[config.mk]
export PLATFORM = ihp-sg13g2
export DESIGN_NAME = forwarding_control
export DESIGN_NICKNAME = d
export VERILOG_FILES = /design/src/rtl/fwd_pkg.sv /design/src/rtl/fwd_match.sv /design/src/rtl/forwarding_control.sv
export SDC_FILE = /design/constraint.sdc
export NUM_CORES = 1
export LEC_CHECK = 0
export ABC_AREA = 1
export BUFFER_PORTS_ARGS = -buffer_cell sg13g2_buf_4
export CAP_MARGIN = 20
export CELL_PAD_IN_SITES_DETAIL_PLACEMENT = 2
export CELL_PAD_IN_SITES_GLOBAL_PLACEMENT = 2
export CORE_MARGIN = 25
export CORE_UTILIZATION = 35
export CTS_BUF_LIST = sg13g2_buf_8
export DETAILED_ROUTE_END_ITERATION = 8
export GPL_TIMING_DRIVEN = 0
export PLACE_DENSITY = 0.82
export SLEW_MARGIN = 30
export SYNTH_ARGS = -nofsm -noshare
export SYNTH_HDL_FRONTEND = slang
export SYNTH_SLANG_ARGS = --single-unit
[constraint.sdc]
create_clock -name clk -period 1.05 [get_ports clk]
set_clock_uncertainty 0.1 [all_clocks]
set_input_delay 0.0525 -clock clk [delete_from_list [all_inputs] [get_ports clk]]
set_output_delay 0.0525 -clock clk [all_outputs]
set_load 0.01 [all_outputs]
[src/rtl/fwd_pkg.sv]
// Shared types for the forwarding control path: pipeline slot record,
// the registered select bundle and the default register-address width.
package fwd_pkg;

    localparam int FWD_REG_AW = 3;

    typedef struct packed {
        logic                  valid;
        logic [FWD_REG_AW-1:0] dest;
        logic                  wr_en;
        logic                  is_load;
    } slot_t;

    localparam slot_t BUBBLE_SLOT = '0;

    typedef struct packed {
        logic one_a;
        logic two_a;
        logic one_b;
        logic two_b;
        logic mw_one;
        logic mw_two;
    } sel_t;

endpackage

[src/rtl/fwd_match.sv]
// Producer match: a live slot that writes a nonzero register equal to src.
module fwd_match
    import fwd_pkg::*;
(
    input  slot_t                 slot,
    input  logic [FWD_REG_AW-1:0] src,
    output logic                  hit
);

    assign hit = slot.valid & slot.wr_en & (slot.dest != '0) & (slot.dest == src);

endmodule

[src/rtl/forwarding_control.sv]
// Forwarding select and load-use stall generation for the 16-bit pipeline.
// Optional FWD_STATS_EN adds saturating stall_cnt / fwd_cnt event counters.
module forwarding_control
    import fwd_pkg::*;
#(
    // Slot dest width comes from fwd_pkg, so REG_AW must equal FWD_REG_AW.
    parameter int REG_AW = FWD_REG_AW
) (
    input  logic              clk,
    input  logic              rst_n,
    input  logic              id_valid,
    input  logic [REG_AW-1:0] id_src_a,
    input  logic [REG_AW-1:0] id_src_b,
    input  logic [REG_AW-1:0] id_dest,
    input  logic              id_wr_en,
    input  logic              id_is_load,
    input  logic              id_is_store,
    input  logic              flush,
    output logic              stall,
    output logic              One_A,
    output logic              One_B,
    output logic              Two_A,
    output logic              Two_B,
    output logic              MW_One,
    output logic              MW_Two
`ifdef FWD_STATS_EN
    ,
    output logic [15:0]       stall_cnt,
    output logic [15:0]       fwd_cnt
`endif
);

    slot_t ex_slot, mem_slot, ex_next;
    sel_t  sel_q, sel_next;
    logic  ex_a, ex_b, mem_a, mem_b;
    logic  advance;

    fwd_match u_match_ex_a  (.slot(ex_slot),  .src(id_src_a), .hit(ex_a));
    fwd_match u_match_ex_b  (.slot(ex_slot),  .src(id_src_b), .hit(ex_b));
    fwd_match u_match_mem_a (.slot(mem_slot), .src(id_src_a), .hit(mem_a));
    fwd_match u_match_mem_b (.slot(mem_slot), .src(id_src_b), .hit(mem_b));

    assign stall   = id_valid & ~flush & ex_slot.is_load & (ex_a | ex_b);
    assign advance = id_valid & ~stall & ~flush;

    always_comb begin
        ex_next  = BUBBLE_SLOT;
        sel_next = '0;
        if (advance) begin
            ex_next.valid   = 1'b1;
            ex_next.dest    = id_dest;
            ex_next.wr_en   = id_wr_en;
            ex_next.is_load = id_is_load;
            // Most recent producer (EX) wins over the older one (MEM).
            sel_next.one_a  = ex_a;
            sel_next.two_a  = mem_a & ~ex_a;
            if (id_is_store) begin
                sel_next.mw_one = ex_b;
                sel_next.mw_two = mem_b & ~ex_b;
            end else begin
                sel_next.one_b  = ex_b;
                sel_next.two_b  = mem_b & ~ex_b;
            end
        end
    end

    always_ff @(posedge clk) begin
        if (!rst_n) begin
            ex_slot  <= BUBBLE_SLOT;
            mem_slot <= BUBBLE_SLOT;
            sel_q    <= '0;
        end else begin
            mem_slot <= ex_slot;
            ex_slot  <= ex_next;
            sel_q    <= sel_next;
        end
    end

    assign One_A  = sel_q.one_a;
    assign Two_A  = sel_q.two_a;
    assign One_B  = sel_q.one_b;
    assign Two_B  = sel_q.two_b;
    assign MW_One = sel_q.mw_one;
    assign MW_Two = sel_q.mw_two;

`ifdef FWD_STATS_EN
    always_ff @(posedge clk) begin
        if (!rst_n) begin
            stall_cnt <= '0;
            fwd_cnt   <= '0;
        end else begin
            if (stall && stall_cnt != 16'hFFFF)
                stall_cnt <= stall_cnt + 16'd1;
            if ((|sel_next) && fwd_cnt != 16'hFFFF)
                fwd_cnt <= fwd_cnt + 16'd1;
        end
    end
`else
    // Statistics counters compiled out.
`endif

endmodule

### Word level (Yosys, flattened, before mapping)

Index checks and enable logic that the tools add are counted.

| operators by class | value |
|---|---|
| eq/ne operators | 4 |
| mux-type cells | 1 |
| bitwise gates (word level) | 22 |
| reduce and logical (&&, ||, !) cells | 5 |

Operator list:

| cell | count |
|---|---|
| $and A1 B1 Y1 | 15 |
| $eq A3 B3 Y1 | 4 |
| $mux W6 | 1 |
| $not A1 Y1 | 6 |
| $reduce_bool A3 Y1 | 2 |
| $reduce_and A3 Y1 | 1 |
| $reduce_or A3 Y1 | 1 |
| $reduce_and A2 Y1 | 1 |
| $or A1 B1 Y1 | 1 |

| storage, ports and cells | value |
|---|---|
| register bits after elaboration | 17 |
| bits of input ports | 16 |
| output and inout port bits | 7 |
| logic and storage cells | 45 |

### Logic depth before layout (Yosys ltp)

Gate-level depths: netlist (run 1).

| depth | value |
|---|---|
| word-level depth | 10 |
| mapped depth | 9 |
| gate-level depth less buffers | 9 |

### By module

From an unflattened synthesis (run 1), not the netlist that was laid out.

| second synthesis, totals | value |
|---|---|
| cell total of the unflattened synthesis | 102 |
| area total of the unflattened synthesis | 1700.1 um2 |

Modules (own cells, without submodules):

| module | instances | cells an instance | area an instance (um2) | seq. area each (um2) |
|---|---|---|---|---|
| forwarding_control | 1 | 54 | 1170.3 | 881.8 |
| fwd_match | 4 | 12 | 132.5 | 0.0 |

### Least setup slack after synthesis (run 1)

OpenSTA, ideal clock, no wires.

| timing path | value |
|---|---|
| path kind | register to register |
| start | register ex_slot[2] (netlist bit) |
| end | register sel_q (netlist bit One_A) |
| data arrival time | 0.689 ns |
| path slack | 0.143 ns |
| stages on the path, launching flop included | 8 |
| clock period less this slack | 0.907 ns |
| cells stage by stage | dfrbpq_1 -> xnor2_1 -> nor2b_1 -> nand2_2 -> nand2_1 -> nand2_2 -> nand2_2 -> nor2_1 |

| between the ends | value |
|---|---|
| word-level cells in the longest chain between the ends | 9 |

RTL lines:

| what | RTL line | source |
|---|---|---|
| from (decl) | forwarding_control.sv:33 | `slot_t ex_slot, mem_slot, ex_next;` |
| from (signal assigned) | forwarding_control.sv:74 | `ex_slot <= ex_next;` |
| $reduce_bool A3 Y1 | fwd_match.sv:10 | `assign hit = slot.valid & slot.wr_en & (slot.dest != '0) & (slot.dest == src);` |
| $and A1 B1 Y1 (2 in series) | fwd_match.sv:10 |  |
| $or A1 B1 Y1 | forwarding_control.sv:43 | `assign stall = id_valid & ~flush & ex_slot.is_load & (ex_a \| ex_b);` |
| $and A1 B1 Y1 | forwarding_control.sv:43 |  |
| $not A1 Y1 | forwarding_control.sv:44 | `assign advance = id_valid & ~stall & ~flush;` |
| $and A1 B1 Y1 (2 in series) | forwarding_control.sv:44 |  |
| $reduce_and A2 Y1 (no source line) | -- |  |
| to (signal assigned) | forwarding_control.sv:75 | `sel_q <= sel_next;` |
| to (decl) | forwarding_control.sv:34 | `sel_t sel_q, sel_next;` |

Parallel ways exist; a longest one is shown, timed or not.
A chain may end at the register's enable or synchronous reset.

### Worst setup path in the final report (run 1)

| timing path | value |
|---|---|
| start | register ex_slot[2] (netlist bit) |
| end | register sel_q (netlist bit One_B) |

| between the ends | value |
|---|---|
| word-level cells in the longest chain between the ends | 10 |

RTL lines:

| what | RTL line |
|---|---|
| $reduce_bool A3 Y1 | fwd_match.sv:10 |
| $and A1 B1 Y1 (2 in series) | fwd_match.sv:10 |
| $or A1 B1 Y1 | forwarding_control.sv:43 |
| $and A1 B1 Y1 | forwarding_control.sv:43 |
| $not A1 Y1 | forwarding_control.sv:44 |
| $and A1 B1 Y1 (2 in series) | forwarding_control.sv:44 |
| $not A1 Y1 (no source line) | -- |
| $reduce_or A3 Y1 (no source line) | -- |

Parallel ways exist; a longest one is shown, timed or not.

==> results of run 1 <==
==> stage by stage <==
step,hold slack (ps),area [µm²],cells
global placement,106,1870,119
finish,110,2200,139
CTS,108,2170,136
global route,159,2200,139
detailed placement,108,1870,119
floorplan,31.9,1550,97
==> power by group through the flow <==
stage | logic (mW) | registers, mW | clock network (mW)
detailed placement | 0.0771 | 0.902 | 0
finish | 0.100 | 0.897 | 0.543
global placement | 0.0758 | 0.901 | 0
global route | 0.110 | 0.897 | 0.578
CTS | 0.0973 | 0.896 | 0.554
floorplan | 0.0374 | 0.900 | 0
==> layer usage <==
layer | vias to the layer above | part of all wire | wire [µm]
Metal1 | 354 | - | -
Metal2 | 242 | 0.58 | 1690
Metal3 | 0 | 0.42 | 1230
Metal4 | 0 | 0 | 0
Metal5 | - | 0 | 0
==> cells in the mapped netlist (all sizes together) <==
| cell type | instances | area share |
|---|---|---|
| nand4 | 1 | 0.0076 |
| inv | 10 | 0.038 |
| nand2 | 14 | 0.089 |
| and2 | 1 | 0.0063 |
| dfrbpq | 17 | 0.58 |
| nand3 | 3 | 0.019 |
| nor3 | 2 | 0.013 |
| xnor2 | 6 | 0.061 |
| tiehi | 1 | 0.0051 |
| nand2b | 1 | 0.0063 |
| nor2b | 12 | 0.076 |
| nor2 | 7 | 0.038 |
| xor2 | 6 | 0.061 |
==> worst paths after layout <==
path | endpoint | from | slack [ps]
setup / recovery | One_B | ex_slot[2] | -9
hold reg to reg | mem_slot[1] | ex_slot[1] | 180
setup reg to reg | One_B | ex_slot[2] | -9
hold / removal | MW_Two | id_src_b[1] | 110
==> sequential cells by signal, indices dropped and copies added (netlist names) <==
register and cells:
mem_slot 5, Two_B 1, Two_A 1, MW_One 1, One_A 1, MW_Two 1, One_B 1, ex_slot 6
==> cells by family (layout without fill, tap and decap cells) <==
group / Yosys count / count (layout) / synth area share
simple gates: 41 / 41 / 0.254
flops: 17 / 17 / 0.581
xor+xnor: 12 / 12 / 0.122
buf+inv: 10 / 52 / 0.0380
other cells: 1 / 17 / 0.00506
==> final cells by class <==
class / instances / area [µm²]
multi-input cells: 53 / 564
repair buffers: 34 / 481
clock buffers: 5 / 118
tie cells: 17 / 123
flip-flops and latches: 17 / 842
clock inverters: 3 / 16.3
inverters: 10 / 56.2
fillers: 240 / 1630
==> worst reg2reg max path, stage by stage, from the launching register on <==
cell      delay [ps]
dfrbpq_2         200
nor2_2            70
nand2_2           50
nand2_2           50
nor2_2            40
nand2_2           40
nand2_2           50
nand2_2           50
buf_2             80
nand3_1          100
nor2b_1           90
==> timing repair <==
item                       CTS  global route
gates cloned                 0             0
gates resized for setup     12             3
hold endpoints to repair    12             0
pin swaps                    7             4
setup endpoints to repair    2            12
hold buffers                 7             0
setup buffers                2             3
==> results.yml, run 1 <==
outcome:
  status: "complete, but fails checks"
  violations: "setup timing"
placed_design:
  dp_slack_ps: 14.4
  port_buffers: 22
  routabilityCongestion: 0.522
  dp_hpwl_um: 2280
worst_setup_path:
  crit_family: "simple AND/OR/NAND/NOR gates"
  critPathMaxFanout: 4
  cp.arrival_ps: 970
  crit_chain: "nor2_2 -> nand2_2 -> nand2_2 -> nor2_2 -> nand2_2 -> nand2_2 -> nand2_2 -> buf_2 -> nand3_1 -> nor2b_1"
  cp_num_buf_inv: 1
  crit_cells: 10
  cp.required_ps: 960
  slowest_stage: "dfrbpq_2"
  endpoint_kind: "flip-flop"
  cpMostUsedCell: "nand2_2"
  rr_worst_depth: 10
  max_stage_delay_ps: 200
  path_class: "flip-flop to flip-flop"
  worst_setup_path_start_kind: "flip-flop"
routing:
  drt_wl_total_um: 2920
  vias_per_cell: 4.29
  ant_nets: 0
  dr.pass1.iters: 2
  avgRoutedWirePerCell_um: 21.0
  routed-via-count: 596
  first_iter_violations: 23
  drc: 0
floorplan:
  die_y_um: 114
  core_area_um2: 3830
  die-area_um2: 13000
  die_w_um: 114
  ios: 23
  tapCellCount: 0
  start_util: 0.374
  fp-row-count: 16
pwr:
  power.leakage_nw: 115
  p_int_mw: 1.31
  switching_share: 0.146
  irDropWorstVdd_v: 0.00782
  seq_power_share: 0.582
  power_mw: 1.54
  p_per_area_nw_per_um2: 700
  netSwitchingPower_mw: 0.225
  p_clk_frac: 0.353
  power_frac_comb: 0.065
final_layout:
  final_common_cell: "buf_4"
  drive_above_1_share: 0.353
  antennaDiodeCount: 0
  fin_util: 0.574
  nets: 154
  final_cell_mix: "buf_4, tiehi, dfrbpq_1, inv_1, nor2b_1"
  syn2layout_area_growth_pct: 53.5
timing:
  fmax_mhz: 944
  tns_ps: -14.8
  drv_slew: 0
  setup_viol: 2
  tightest_slew_ps: 140
  period_needed_ps: 1060
  timing.final.ws_setup_ps: -8.81
  relSlewSlack: 0.944
  rsz0062_at_grt: "true"
  post-route-period-util: 1.01
  hold_viol: 0
  drv_fanout: 0
cts:
  clk_latency_ps: 140
  cts_buffers: 5
  clk_pin_slew_ps: 20
  cts_max_level: 2
  cts_tree: "done"
  cts_max_path_buffers: 2
  clock_sinks: 17
  ctsRootBufferMaster: "buf_8"
grt:
  grt_use_metal2: 0.0919
  grt_overflow: 0
  metal3_usage: 0.0543
  grtUsageTotal: 0.0355
  grt_first_pass_wirelength_um: 4590
  grt_pass1_vias: 706
  grt_max_degree: 9
  grt_busiest_layer: "Metal2"
  antenna_found_initial: 0
  grtUsagemetal4: 0
min_path:
  min_path_type: "primary input to flip-flop"
  min_path_cells: 4
run:
  drv_cap: 0
logic_synthesis:
  syn_area_um2: 1430
  synth.distinct_cells: 15
  ys_ff_latch: 17
  yosys_warnings: 1
  syn_inst: 81
  seq_area_frac_synth: 0.581
  syn_avg_cell_area_um2: 17.7
Power figures use the tool's default switching activity.
==> run 2: changes to the inputs <==
==> constraint.sdc (replaced) <==
create_clock -name clk -period 1.05 [get_ports clk]
set_clock_uncertainty 0.1 [all_clocks]
set_input_delay 0.1575 -clock clk [delete_from_list [all_inputs] [get_ports clk]]
set_output_delay 0.1575 -clock clk [all_outputs]
set_load 0.01 [all_outputs]
==> results.yml, run 2 (synthesized netlist as in run 1, its figures left out) <==
timing:
  drv_slew: 0
  period_needed_ps: 1140
  setup_viol: 11
  drv_fanout: 0
  fmax_mhz: 879
  tightest_slew_ps: 127
  tns_ps: -453
  post-route-period-util: 1.08
  hold_viol: 0
  timing.final.ws_setup_ps: -88.0
  whs_ps: 68.3
  relSlewSlack: 0.949
  rsz0062_at_grt: "true"
cts:
  cts_max_level: 2
  cts_buffers: 5
  clk_pin_slew_ps: 30
  clock_sinks: 17
  clk_latency_ps: 140
  ctsRootBufferMaster: "buf_8"
  cts_tree: "done"
  cts_max_path_buffers: 2
placed_design:
  dp_hpwl_um: 2280
  routabilityCongestion: 0.522
  port_buffers: 22
  postPlaceCellArea_um2: 1870
routing:
  drc: 0
  dr.pass1.iters: 3
  routed-via-count: 596
  drt_wl_total_um: 3000
  avgRoutedWirePerCell_um: 22.2
  first_iter_violations: 25
  vias_per_cell: 4.41
  ant_nets: 0
outcome:
  violations: "setup timing"
  status: "complete, but fails checks"
final_layout:
  nets: 150
  largest_registers: "ex_slot x6, mem_slot x5"
  final_area_um2: 2120
  final_cell_mix: "buf_4, tiehi, dfrbpq_1"
  largest_reg_flops: 6
  fin_util: 0.553
  top_register: "ex_slot"
  antennaDiodeCount: 0
  final_common_cell: "buf_4"
  drive_above_1_share: 0.370
  syn2layout_area_growth_pct: 47.8
min_path:
  min_path_type: "primary input to flip-flop"
pwr:
  power.leakage_nw: 117
  irDropWorstVdd_v: 0.00515
  p_per_area_nw_per_um2: 722
  power_mw: 1.53
worst_setup_path:
  endpoint_kind: "output pin"
  cp.required_ps: 790
  cp.arrival_ps: 880
  critPathMaxFanout: 4
  worst_setup_path_start_kind: "flip-flop"
  path_class: "flip-flop to output pin"
grt:
  grt_first_pass_wirelength_um: 4640
  grt_overflow: 0
  grt_max_degree: 7
  grt_pass1_vias: 690
  grtUsageTotal: 0.0359
  antenna_found_initial: 0
floorplan:
  start_util: 0.374
  die_y_um: 114
  die_w_um: 114
  fp-row-count: 16
  tapCellCount: 0
  die-area_um2: 13000
  ios: 23
  core_area_um2: 3830
run:
  drv_cap: 0
[run 2: layer usage]
layer	global-route usage	wire length (µm)	share of wire	vias up
Metal1	-	-	-	346
Metal2	0.0908	1720	0.58	250
Metal3	0.0568	1270	0.42	0
Metal4	0	0	0	0
Metal5	0	0	0	-
[run 2: path summary, 6_finish.rpt]
check                           startpoint     endpoint  slack [ps]  depth (start not counted)
worst min register to register  ex_slot[1]  mem_slot[1]         190                          2
worst min-delay path            id_is_load   ex_slot[0]          70                          2
worst max register to register  ex_slot[2]        Two_A         -40                         11
worst max-delay path            ex_slot[2]        stall         -90                          7
[run 2: timing repair]
item / 4_1_cts / 5_1_grt
setup endpoints to repair: 2 / 13
gates resized for setup: 12 / 3
hold endpoints to repair: 0 / 0
hold buffers: 0 / 0
setup buffers: 4 / 4
pin swaps: 5 / 3
[run 2: worst max-delay path, cell delays in order (launching register included)]
cell and delay, ps:
dfrbpq_2 210, xnor2_1 90, nor2b_2 120, nand2_2 60, nand2_2 40, nand2_2 50
nor2b_2 70, buf_8 90
[run 2: power breakdown]
| group | internal (mW) | total, mW | switching [mW] |
|---|---|---|---|
| clock network | 0.359 | 0.548 | 0.189 |
| logic | 0.0520 | 0.0859 | 0.0339 |
| registers | 0.891 | 0.897 | 0.00530 |
| total | 1.30 | 1.53 | 0.229 |
[run 2: area by class of cell]
cell class                 instances  area, µm²
timing repair buffer              30        394
tie                               17        123
inverter                          10       58.1
clock buffer                       5        118
sequential                        17        842
clock inverter                     3       16.3
fill                             245       1710
multi-input combinational         53        568
[run 2: through the flow]
stage          worst slack, ps  std cells
6_report                 -88.0        135
5_1_grt                   -165        135
4_1_cts                  -85.4        131
3_5_place_dp             -83.8        119
3_3_place_gp             -37.6        119
2_1_floorplan              106         97
